$ cat src/rtl/mtp_pkg.sv
// Shared definitions for the MTP read sequencer.
//   - mtp_state_e : read FSM state encoding
//   - *_DEF       : default widths and timing
//   - SRC_INIT / SRC_CMD : encoding of rd_src
//   - cnt_load()  : 4-bit reload value for a phase lasting N cycles
package mtp_pkg;

    typedef enum logic [2:0] {
        IDLE  = 3'd0,
        SETUP = 3'd1,
        SENSE = 3'd2,
        LATCH = 3'd3,
        DONE  = 3'd4
    } mtp_state_e;

    localparam int ADDR_W_DEF    = 5;
    localparam int DATA_W_DEF    = 16;
    localparam int SENSE_CYC_DEF = 4;
    localparam int DONE_CYC_DEF  = 2;
    localparam int CNT_W         = 4;

    localparam logic SRC_INIT = 1'b0;
    localparam logic SRC_CMD  = 1'b1;

    // A phase of N cycles counts N-1 down to 0 and leaves on the edge that sees 0.
    function automatic logic [CNT_W-1:0] cnt_load(input int cycles);
        return CNT_W'(cycles - 1);
    endfunction

endpackage

$ cat src/rtl/mtp_req_latch.sv
// Rising-edge detector with a one-deep pending flag for one read requester.
// Ports:
//   DOUB_BLF : clock (rising edge)
//   rst      : synchronous active-high reset
//   pulse    : request line; each sampled rising edge is one request
//   grant    : sequencer accepted the pending request on this edge
//   pending  : a request is waiting to be served
// The history register resets to 1 so a line already high during reset has to
// fall and rise again before it counts.  A new edge arriving on the grant edge
// is kept, so back-to-back requests are not lost; an edge arriving while the
// flag is already set is dropped.
module mtp_req_latch (
    input  logic DOUB_BLF,
    input  logic rst,
    input  logic pulse,
    input  logic grant,
    output logic pending
);

    logic pulse_d_r;
    logic pending_r;
    logic rise_s;

    // Rising edge of the request line relative to the previous sample.
    always_comb begin
        rise_s = 1'b0;
        if (pulse && !pulse_d_r) begin
            rise_s = 1'b1;
        end else begin
            rise_s = 1'b0;
        end
    end

    // Edge history and pending flag.
    always_ff @(posedge DOUB_BLF) begin
        if (rst) begin
            pulse_d_r <= 1'b1;
            pending_r <= 1'b0;
        end else begin
            pulse_d_r <= pulse;
            if (rise_s) begin
                pending_r <= 1'b1;
            end else if (grant) begin
                pending_r <= 1'b0;
            end
        end
    end

    assign pending = pending_r;

endmodule

$ cat src/rtl/mtp_rd_ctrl.sv
// MTP read sequencer feeding the system init unit.
// Serves read requests from the init unit and the command decoder (init has
// priority) as timed MTP macro cycles: chip-enable, sense, latch, done strobe.
// Ports:
//   DOUB_BLF      : clock (rising edge)
//   rst           : synchronous active-high reset, aborts any read in flight
//   init_rd_pulse / init_pointer : init-unit request edge and word address
//   cmd_rd_pulse  / cmd_pointer  : command-decoder request edge and word address
//   mtp_dout      : raw word from the macro
//   mtp_addr, mtp_ce, mtp_oe     : macro address / chip enable / sense enable
//   mtp_data      : word latched by the last read (held until the next latch)
//   rd_done       : completion strobe, DONE_CYC cycles wide
//   rd_src        : owner of the current/last read (SRC_INIT / SRC_CMD)
//   busy          : sequencer not idle
// Optional feature, macro MTP_PARITY_EN: adds input mtp_par (odd parity over
// mtp_dout) and output rd_err.  A bad word is latched as zero and rd_err is
// raised for the same cycles as that read's rd_done.
module mtp_rd_ctrl
    import mtp_pkg::*;
#(
    parameter int ADDR_W    = ADDR_W_DEF,
    parameter int DATA_W    = DATA_W_DEF,
    parameter int SENSE_CYC = SENSE_CYC_DEF,
    parameter int DONE_CYC  = DONE_CYC_DEF
) (
    input  logic              DOUB_BLF,
    input  logic              rst,
    input  logic              init_rd_pulse,
    input  logic [ADDR_W-1:0] init_pointer,
    input  logic              cmd_rd_pulse,
    input  logic [ADDR_W-1:0] cmd_pointer,
    input  logic [DATA_W-1:0] mtp_dout,
`ifdef MTP_PARITY_EN
    input  logic              mtp_par,
    output logic              rd_err,
`endif
    output logic [ADDR_W-1:0] mtp_addr,
    output logic              mtp_ce,
    output logic              mtp_oe,
    output logic [DATA_W-1:0] mtp_data,
    output logic              rd_done,
    output logic              rd_src,
    output logic              busy
);

    mtp_state_e        state_r;
    logic [CNT_W-1:0]  cnt_r;
    logic [ADDR_W-1:0] addr_r;
    logic [DATA_W-1:0] data_r;
    logic              ce_r;
    logic              oe_r;
    logic              done_r;
    logic              src_r;
    logic              busy_r;

    logic              pend_init_s;
    logic              pend_cmd_s;
    logic              grant_init_s;
    logic              grant_cmd_s;
    logic              grant_any_s;
    logic              sense_end_s;
    logic [DATA_W-1:0] latch_word_s;

    mtp_req_latch u_init_req (
        .DOUB_BLF (DOUB_BLF),
        .rst      (rst),
        .pulse    (init_rd_pulse),
        .grant    (grant_init_s),
        .pending  (pend_init_s)
    );

    mtp_req_latch u_cmd_req (
        .DOUB_BLF (DOUB_BLF),
        .rst      (rst),
        .pulse    (cmd_rd_pulse),
        .grant    (grant_cmd_s),
        .pending  (pend_cmd_s)
    );

    // Grant only from IDLE; the init unit wins a tie.
    always_comb begin
        grant_init_s = 1'b0;
        grant_cmd_s  = 1'b0;
        if (state_r == IDLE) begin
            if (pend_init_s) begin
                grant_init_s = 1'b1;
            end else if (pend_cmd_s) begin
                grant_cmd_s = 1'b1;
            end else begin
                grant_init_s = 1'b0;
                grant_cmd_s  = 1'b0;
            end
        end else begin
            grant_init_s = 1'b0;
            grant_cmd_s  = 1'b0;
        end
    end

    assign grant_any_s = grant_init_s | grant_cmd_s;

    // Last sense cycle: the macro output is sampled on this edge.
    always_comb begin
        sense_end_s = 1'b0;
        if ((state_r == SENSE) && (cnt_r == {CNT_W{1'b0}})) begin
            sense_end_s = 1'b1;
        end else begin
            sense_end_s = 1'b0;
        end
    end

`ifdef MTP_PARITY_EN
    logic par_err_r;
    logic rd_err_r;

    // Odd parity: data bits plus parity bit hold an odd number of ones.
    function automatic logic par_ok(input logic [DATA_W-1:0] d, input logic p);
        return ((^d) ^ p) == 1'b1;
    endfunction

    // A word failing parity is replaced by zero rather than passed on.
    always_comb begin
        latch_word_s = {DATA_W{1'b0}};
        if (par_ok(mtp_dout, mtp_par)) begin
            latch_word_s = mtp_dout;
        end else begin
            latch_word_s = {DATA_W{1'b0}};
        end
    end

    // Parity error flag: captured at latch time, shown only while rd_done is up.
    always_ff @(posedge DOUB_BLF) begin
        if (rst) begin
            par_err_r <= 1'b0;
            rd_err_r  <= 1'b0;
        end else if (grant_any_s) begin
            par_err_r <= 1'b0;
            rd_err_r  <= 1'b0;
        end else if (sense_end_s) begin
            par_err_r <= !par_ok(mtp_dout, mtp_par);
        end else if (state_r == LATCH) begin
            rd_err_r <= par_err_r;
        end else if ((state_r == DONE) && (cnt_r == {CNT_W{1'b0}})) begin
            rd_err_r <= 1'b0;
        end
    end

    assign rd_err = rd_err_r;
`else
    assign latch_word_s = mtp_dout;
`endif

    // Read sequencer FSM; every output is a register set on state entry.
    always_ff @(posedge DOUB_BLF) begin
        if (rst) begin
            state_r <= IDLE;
            cnt_r   <= {CNT_W{1'b0}};
            addr_r  <= {ADDR_W{1'b0}};
            data_r  <= {DATA_W{1'b0}};
            ce_r    <= 1'b0;
            oe_r    <= 1'b0;
            done_r  <= 1'b0;
            src_r   <= 1'b0;
            busy_r  <= 1'b0;
        end else begin
            case (state_r)
                IDLE: begin
                    if (grant_any_s) begin
                        state_r <= SETUP;
                        addr_r  <= grant_init_s ? init_pointer : cmd_pointer;
                        src_r   <= grant_init_s ? SRC_INIT : SRC_CMD;
                        ce_r    <= 1'b1;
                        busy_r  <= 1'b1;
                    end
                end
                SETUP: begin
                    state_r <= SENSE;
                    oe_r    <= 1'b1;
                    cnt_r   <= cnt_load(SENSE_CYC);
                end
                SENSE: begin
                    if (sense_end_s) begin
                        // Data is captured here, one cycle ahead of rd_done.
                        state_r <= LATCH;
                        oe_r    <= 1'b0;
                        data_r  <= latch_word_s;
                    end else begin
                        cnt_r <= cnt_r - {{(CNT_W-1){1'b0}}, 1'b1};
                    end
                end
                LATCH: begin
                    state_r <= DONE;
                    ce_r    <= 1'b0;
                    done_r  <= 1'b1;
                    cnt_r   <= cnt_load(DONE_CYC);
                end
                DONE: begin
                    if (cnt_r == {CNT_W{1'b0}}) begin
                        state_r <= IDLE;
                        done_r  <= 1'b0;
                        busy_r  <= 1'b0;
                    end else begin
                        cnt_r <= cnt_r - {{(CNT_W-1){1'b0}}, 1'b1};
                    end
                end
                default: begin
                    state_r <= IDLE;
                    ce_r    <= 1'b0;
                    oe_r    <= 1'b0;
                    done_r  <= 1'b0;
                    busy_r  <= 1'b0;
                end
            endcase
        end
    end

    assign mtp_addr = addr_r;
    assign mtp_ce   = ce_r;
    assign mtp_oe   = oe_r;
    assign mtp_data = data_r;
    assign rd_done  = done_r;
    assign rd_src   = src_r;
    assign busy     = busy_r;

endmodule
$ cat config.mk
export PLATFORM = asap7
export DESIGN_NAME = mtp_rd_ctrl
export DESIGN_NICKNAME = d
export VERILOG_FILES = /design/src/rtl/mtp_pkg.sv /design/src/rtl/mtp_req_latch.sv /design/src/rtl/mtp_rd_ctrl.sv
export SDC_FILE = /design/constraint.sdc
export NUM_CORES = 1
export LEC_CHECK = 0
export BUFFER_PORTS_ARGS = -buffer_cell BUFx2_ASAP7_75t_R
export CORE_MARGIN = 1
export CORE_UTILIZATION = 30
export CORNER = TC
export DETAILED_ROUTE_END_ITERATION = 10
export PLACE_DENSITY = 0.56
export SETUP_SLACK_MARGIN = 40.0
export SLEW_MARGIN = 10
export SYNTH_ARGS = -nofsm -noshare
export SYNTH_HDL_FRONTEND = slang
export SYNTH_SLANG_ARGS = --single-unit
$ cat constraint.sdc
# times in ps, capacitances in fF
create_clock -name DOUB_BLF -period 250 [get_ports DOUB_BLF]
set_clock_uncertainty 10 [all_clocks]
set_input_delay 50 -clock DOUB_BLF [delete_from_list [all_inputs] [get_ports DOUB_BLF]]
set_output_delay 50 -clock DOUB_BLF [all_outputs]
set_load 0.5 [all_outputs]
==> results of run 1 <==
## final cells by class
type | count | area, sq um
fill | 461 | 50.24
multi-input combinational | 116 | 13.01
sequential | 37 | 10.83
timing repair buffer | 83 | 6.969
tap | 68 | 1.983
inverter | 37 | 1.677
clock buffer | 7 | 0.5540
## metrics by stage
stage | power (uW) | setup slack [ps] | util | cells | hold slack (ps)
floorplan | 593.0 | 17.91 | - | 200 | 46.43
global placement | 655.2 | 16.25 | 0.3699 | 320 | 48.68
detailed placement | 655.6 | 14.85 | 0.3699 | 320 | 49.16
CTS | 817.1 | 29.32 | 0.4007 | 341 | 4.823
global route | 872.2 | 23.45 | 0.4107 | 348 | 3.328
finish | 840.1 | 27.57 | 0.4107 | 348 | 5.447
## state kept, by name, summed over array words and instances, names as in the netlist
name / cells
mtp_data: 16
busy: 1
cnt_r: 4
mtp_addr: 5
u_init_req.pulse_d_r: 1
u_cmd_req.pulse_d_r: 1
state_r: 3
mtp_ce: 1
u_cmd_req.pending: 1
u_init_req.pending: 1
mtp_oe: 1
rd_done: 1
rd_src: 1
## worst min-delay path by stage
stage / end / from / cells past startpoint
after floorplan: busy$_SDFFE_PP0P_ / busy$_SDFFE_PP0P_ / 1
after global placement: rd_done$_SDFFE_PP0P_ / rd_done$_SDFFE_PP0P_ / 1
after detailed placement: rd_done$_SDFFE_PP0P_ / rd_done$_SDFFE_PP0P_ / 1
after CTS: u_cmd_req.pending$_SDFFE_PP0P_ / cmd_rd_pulse / 3
after global routing: u_cmd_req.pending$_SDFFE_PP0P_ / cmd_rd_pulse / 3
final: u_cmd_req.pending$_SDFFE_PP0P_ / cmd_rd_pulse / 3
## synthesized netlist by cell type (2+ instances only)
cell type,n,share of area
BUFx6f,4,0.022
OA211x2,9,0.040
AOI211x1,3,0.020
OR2x2,5,0.017
OA21x2,38,0.15
AO21x1,10,0.034
AND4x1,2,0.0078
AOI21x1,3,0.013
AND5x1,2,0.0089
XOR2x2,2,0.012
NAND2x1,14,0.047
NAND3x2,2,0.022
OR2x4,3,0.013
AND2x2,3,0.010
INVx1,35,0.059
NOR2x1,4,0.013
AND3x1,2,0.0067
BUFx2,6,0.017
DFFHQNx1,37,0.41
OR3x1,4,0.013
## where the power goes
group          leakage [uW]  switching [uW]  internal, uW
sequential          0.00837            29.3           270
combinational        0.0263             204           250
clock              0.000546            55.3          31.6
## kinds of logic after synthesis
kind of cell,share of synthesized area
AO/OA/AOI/OAI,0.2757
buffers and inverters,0.1163
AND/OR/NAND/NOR,0.1818
flip-flops,0.4139
XOR/XNOR,0.01230
## what timing repair did
item	in CTS	in global routing
endpoints found under the setup margin	33	41
pin swaps	12	6
gates cloned	2	0
gates resized for setup	16	7
setup buffers	12	7
## worst max-delay path: stages, from the launching register on
cell and delay [ps]:
DFFHQNx2 82, BUFx4f 34, INVx2 18, NOR2x1 17, OR4x1 42, INVx2 9
## layer usage
metal | vias to the layer above | routed length, um
M2 | 1002 | 220
M4 | 32 | 50
M6 | 0 | 0
M3 | 79 | 225
M5 | 0 | 23
M1 | 815 | -
M7 | - | 0
==> impl_results.md, run 1 <==
* Area Overhead vs Synth at 34.34%
* GRT M4 Usage at 0.02538
* Port bufs at 55
* CTS tree: built
* Initial core utilization at 0.3057
* Reg2Reg Setup Slack at 28 ps
* R2R cell count at 5
* Total Wirelength at 519 um
* FF-to-FF Start: state_r[2]$_SDFFE_PP0P_
* Worst-Margin Slew at 52.53 ps
* Yosys reg bits at 37
* Core area at 85.26 sq um
* Tcrit/Tclk final at 0.8897
* Final setup viols at 0
* Worst Path Required at 282 ps
* Chip Height at 11.32 um
* Worst setup SP type: register
* Post-Route Setup TNS at 0 ps
* CP Capture Type: register
* Vias in the first global route at 1892
* Post-Synthesis Cells at 200
* Post-Syn Nets at 230
* # DRC at 0
* Pwr dens at 23990 mW/mm^2
* Synth warn at 1
* Run status: completed
* Slew headroom at 0.8358
* RSZ-0062 raised after global routing: true
* Grt ovf at 0
* CTS Sinks at 37
* Clock Path Buffers at 2
* Maximum vdd ir drop at 4895 uV
* Gr usage total at 0.05016
* DP HPWL at 367.7 um
* RR Endpoint: cnt_r[3]$_SDFFE_PP0P_
* H-Tree Depth at 2
* GR Util M3 at 0.09540
* Drt initial violations at 11
* Synth Area per Inst at 0.1303 sq um
* Root Driver: BUFx2
* Synth cell types at 32
* Commonest register cell after synthesis: DFFHQNx1
* Final ANT Viol Nets at 0
* Reg clk slew, reported paths at 34 ps
* Slew Viols, Final at 0
* MaxCap Viol Count at 0
* Placer Congestion at 0.4980
* Busiest grt layer: M2
* Pin count of the biggest net entering global routing at 17
* DR vias/cell at 5.540
* Worst setup path class: register to register
* Global-route wire length before repair at 817 um
* Total die area at 128.2 sq um
* # IOs at 56
* Clk Latency, worst-skew pair at 52 ps
* CP max FO at 8
* Most common cell after layout, fill and taps aside: BUFx2
* Die X-Extent at 11.32 um
* Post-Place Cell Area at 31.54 sq um
* M2 Use GR at 0.1086
* Sequential share of the synthesized area at 0.4139
* Num CTS Buffers at 5
* N_diodes at 0
* FMAX at 4496 MHz
* Critical Path AT at 255 ps
* Hold Buf Count CTS at 0
* Via count at 1928
* DR WL/cell at 1.491 um
* Syn Std Cell Area at 26.07 sq um
* Lkg Pwr at 0.03527 uW
* Post-synth ARST share at 0
* Post-route design area at 35.02 sq um
* Final Hold Viols at 0
* CP endpoint: cnt_r[3]$_SDFFE_PP0P_
* Num rows at 34
* Nets at 310
* 1st-pass router iterations at 3
* Crit path from: state_r[2]$_SDFFE_PP0P_
* Share of post-route cells with drive strength above 1 at 0.5929
* HP Class: input port to register
* Most frequent cells in the layout: BUFx2, OA21x2, INVx1, DFFHQNx1, BUFx3
* Fin crit period at 222.4 ps
Note: power is estimated with default switching activity, not from simulation.
==> run 2, diff against run 1 <==
CORE_ASPECT_RATIO = 1.2   (was not set)
GPL_TIMING_DRIVEN = 0   (was not set)
==> impl_results.md, run 2 (same netlist as run 1, synthesis figures left out) <==
* Run status: completed
* Total Wirelength at 525 um
* Clk Latency, worst-skew pair at 52 ps
* Num CTS Buffers at 5
* Initial core utilization at 0.3078
* Share of post-route cells with drive strength above 1 at 0.5979
* Final ANT Viol Nets at 0
* Global-route wire length before repair at 856 um
* Post-route design area at 35.97 sq um
* Most frequent cells in the layout: BUFx2, OA21x2, DFFHQNx1
* Chip Height at 12.21 um
* Nets at 320
* Final Hold Viols at 0
* Port bufs at 55
* CP max FO at 5
* Clock Path Buffers at 2
* Gr usage total at 0.05168
* DR WL/cell at 1.438 um
* Core area at 84.70 sq um
* Final setup viols at 0
* Area Overhead vs Synth at 37.98%
* Wl on M2 at 217 um
* 1st-pass router iterations at 3
* MaxCap Viol Count at 0
* Slew Viols, Final at 0
* WL M4 at 40 um
* Tcrit/Tclk final at 0.8714
* CP Capture Type: register
* Largest register FFs at 16
* Fin crit period at 217.9 ps
* N_diodes at 0
* Root Driver: BUFx2
* # IOs at 56
* Most common cell after layout, fill and taps aside: BUFx2
* # DRC at 0
* CTS tree: built
* Grt ovf at 0
* Placer Congestion at 0.4907
* Worst setup path class: register to register
* DR WL M3 at 233 um
* Reg clk slew, reported paths at 34 ps
* DP HPWL at 371.6 um
* HP Class: input port to register
* Worst setup SP type: register
* Fillers at 465
* Drt initial violations at 19
* Hold Buf Count CTS at 0
* Core Util, Final at 0.4247
* Pin count of the biggest net entering global routing at 12
* Num rows at 37
* Slew headroom at 0.8349
* Total die area at 128.3 sq um
* H-Tree Depth at 2
* Pwr dens at 23430 mW/mm^2
* DR vias/cell at 5.477
* Via count at 1999
* CTS Sinks at 37
* RSZ-0062 raised after global routing: true
* Vias in the first global route at 1919
* Worst-Margin Slew at 52.84 ps
* Die X-Extent at 10.51 um
* Post-Place Cell Area at 32.31 sq um
* FMAX at 4590 MHz
* Lkg Pwr at 0.03770 uW
* Critical Path AT at 248 ps
* Worst Path Required at 280 ps
* Maximum vdd ir drop at 4822 uV
## run 2: report_power, final
| group | switching (uW) | internal [uW] |
|---|---|---|
| clock | 58.1 | 33.2 |
| sequential | 19.9 | 268 |
| combinational | 203 | 261 |
## run 2: path summary, 6_finish.rpt
kind,from,end,slack [ps],cells past startpoint
setup / recovery,state_r[2]$_SDFFE_PP0P_,state_r[0]$_SDFFE_PP0P_,32,5
hold / removal,cmd_rd_pulse,u_cmd_req.pending$_SDFFE_PP0P_,6,3
setup reg to reg,state_r[2]$_SDFFE_PP0P_,state_r[0]$_SDFFE_PP0P_,32,5
hold reg to reg,u_cmd_req.pulse_d_r$_SDFF_PP1_,u_cmd_req.pending$_SDFFE_PP0P_,50,2
## run 2: per-stage QoR
| step | power [uW] | cells | setup slack [ps] | hold slack, ps | TNS [ps] |
|---|---|---|---|---|---|
| floorplan | 593.0 | 200 | 17.91 | 46.43 | 0 |
| global placement | 671.9 | 329 | -0.05113 | 48.62 | -0.05113 |
| detailed placement | 672.4 | 329 | 1.534 | 48.84 | 0 |
| CTS | 821.8 | 356 | 31.25 | 4.422 | 0 |
| global route | 878.3 | 365 | 24.64 | 1.545 | 0 |
| finish | 842.7 | 365 | 32.14 | 6.155 | 0 |
## run 2: what timing repair did
item	in CTS	in global routing
gates cloned	0	0
setup buffers	19	9
resized for setup	5	14
pin swaps	10	2
hold endpoints to repair	0	0
setup endpoints to repair	33	43
## run 2: worst max-delay path, stage by stage, from the launching register on
cell	delay [ps]
DFFHQNx1	63
BUFx6f	25
XOR2x2	34
NAND2x1	16
OR2x4	27
AND4x1	30
## run 2: per-layer routing
layer,track usage,part of all wire
M5,0.02437,0.063
M6,0,0
M7,0,0
M4,0.02239,0.076
M3,0.09622,0.44
M2,0.1117,0.41
## run 2: final cells by class
| cell class | count | area [sq um] | area share |
|---|---|---|---|
| buffer | 12 | 1.502 | 0.04175 |
| clock inverter | 1 | 0.07290 | 0.002027 |
| sequential | 37 | 10.79 | 0.3000 |
| clock buffer | 7 | 0.5540 | 0.01540 |
| multi-input combinational | 114 | 12.38 | 0.3441 |
| timing repair buffer | 83 | 6.838 | 0.1901 |
| tap | 74 | 2.158 | 0.05999 |
| inverter | 37 | 1.677 | 0.04662 |
==> run 3, diff against run 2 <==
CORE_UTILIZATION = 40   (was 30)
PLACE_DENSITY = 0.69   (was 0.56)
==> impl_results.md, run 3 (same netlist as run 1, synthesis figures left out) <==
* Clock Path Buffers at 2
* Global-route wire length before repair at 864 um
* Share of post-route cells with drive strength above 1 at 0.6034
* Gr usage total at 0.06501
* Fin crit period at 223.8 ps
* Die X-Extent at 9.369 um
* Nets at 324
* Core Util, Final at 0.5799
* Chip Height at 10.84 um
* Clk Latency, worst-skew pair at 53 ps
* Most frequent cells in the layout: BUFx2, OA21x2, DFFHQNx1
* # IOs at 56
* Num rows at 32
* Worst Path Required at 281 ps
* Tcrit/Tclk final at 0.8952
* Pwr dens at 24050 mW/mm^2
* Lkg Pwr at 0.03889 uW
* GRT M4 Usage at 0.02576
* DR WL/cell at 1.460 um
* Maximum vdd ir drop at 5226 uV
* Grt ovf at 0
* H-Tree Depth at 2
* Via count at 2011
* HP Class: input port to register
* Num CTS Buffers at 5
* Run status: completed
* # DRC at 0
* Worst setup SP type: register
* Post-Route Setup TNS at 0 ps
* Final setup viols at 0
* Initial core utilization at 0.4139
* MaxCap Viol Count at 0
* Final Hold Viols at 0
* Area Overhead vs Synth at 40.10%
* Total Wirelength at 524 um
* Worst-Margin Slew at 50.66 ps
* RSZ-0062 raised after global routing: true
* CTS Sinks at 37
* Total die area at 101.6 sq um
* FF/Latch Area at 10.79 sq um
* Final ANT Viol Nets at 0
* Most common cell after layout, fill and taps aside: BUFx2
* DR vias/cell at 5.602
* Core area at 62.99 sq um
* FMAX at 4468 MHz
* Port bufs at 55
* Reg clk slew, reported paths at 35 ps
* Root Driver: BUFx2
* 1st-pass router iterations at 3
* Multi-input logic area at 12.83 sq um
* Vias in the first global route at 2021
* Slew headroom at 0.8417
* Slew Viols, Final at 0
* CP Capture Type: register
* Hold Buf Count CTS at 0
* Worst setup path class: register to register
* GR Util M3 at 0.1207
* Placer Congestion at 0.5133
* CTS tree: built
* Busiest grt layer: M2
* Drt initial violations at 21
* Fillers at 354
* Critical Path AT at 255 ps
* Pin count of the biggest net entering global routing at 12
* Largest register FFs at 16
* M2 Use GR at 0.1389
* N_diodes at 0
* DP HPWL at 360.9 um
* CP max FO at 10
==> run 3: cell types whose count changed in the layout (fill, tap and decap cells not counted), moves of 2 or more <==
cell,previous run,this run
BUFx3,36,29
BUFx2,54,60
BUFx6f,9,13
NAND2x1,13,11
NAND2x2,1,3
==> run 3: worst max-delay path: stages, from the launching register on <==
cell and delay, ps:
DFFHQNx1 58, BUFx6f 26, AND2x4 26, NAND3x2 21, BUFx12f 24, OA21x2 22
OA21x2 22
==> run 3: metrics by stage <==
stage          cell area (sq um)  setup WS [ps]  instances  hold slack, ps  power, uW
2_1_floorplan              26.14          17.91        200           46.43      593.0
3_3_place_gp               32.02          2.567        319           48.48      669.5
3_5_place_dp               32.02          1.544        319           48.52      671.1
4_1_cts                    34.86          26.96        347           4.514      837.6
5_1_grt                    36.52          21.13        359           1.771      911.2
6_report                   36.52          26.19        359           5.107      878.2
==> run 3: path summary, 6_finish.rpt <==
path,from,endpoint,slack [ps],depth (start not counted)
setup / recovery,state_r[0]$_SDFFE_PP0P_,mtp_data[7]$_SDFFE_PP0P_,26,6
hold / removal,cmd_rd_pulse,u_cmd_req.pending$_SDFFE_PP0P_,5,3
hold reg to reg,u_cmd_req.pulse_d_r$_SDFF_PP1_,u_cmd_req.pending$_SDFFE_PP0P_,50,2
setup reg to reg,state_r[0]$_SDFFE_PP0P_,mtp_data[7]$_SDFFE_PP0P_,26,6
==> run 3: what timing repair did <==
action / in CTS / in global routing
resized for setup: 8 / 14
cloned: 2 / 1
pin swaps: 13 / 11
setup buffers: 18 / 11
endpoints found under the setup margin: 32 / 39
==> run 3: per-layer routing <==
metal	vias to the layer above	wire, um
M7	-	0
M6	0	0
M5	0	37
M4	40	43
M3	93	238
M2	1035	204
M1	843	-
==> run 3: area by class of cell <==
cell class | count | share of cell area
Clock buffer | 7 | 0.01517
Sequential cell | 37 | 0.2954
Clock inverter | 1 | 0.001996
Tap cell | 64 | 0.05110
Inverter | 37 | 0.04551
Timing Repair Buffer | 86 | 0.2000
Buffer | 12 | 0.03952
Multi-Input combinational cell | 115 | 0.3513
==> run 3: power by group <==
group / internal (uW) / switching, uW / total, uW
Combinational: 284 / 214 / 498
Clock: 33.2 / 57.9 / 91.1
Sequential: 268 / 20.5 / 289
Total: 585 / 293 / 878
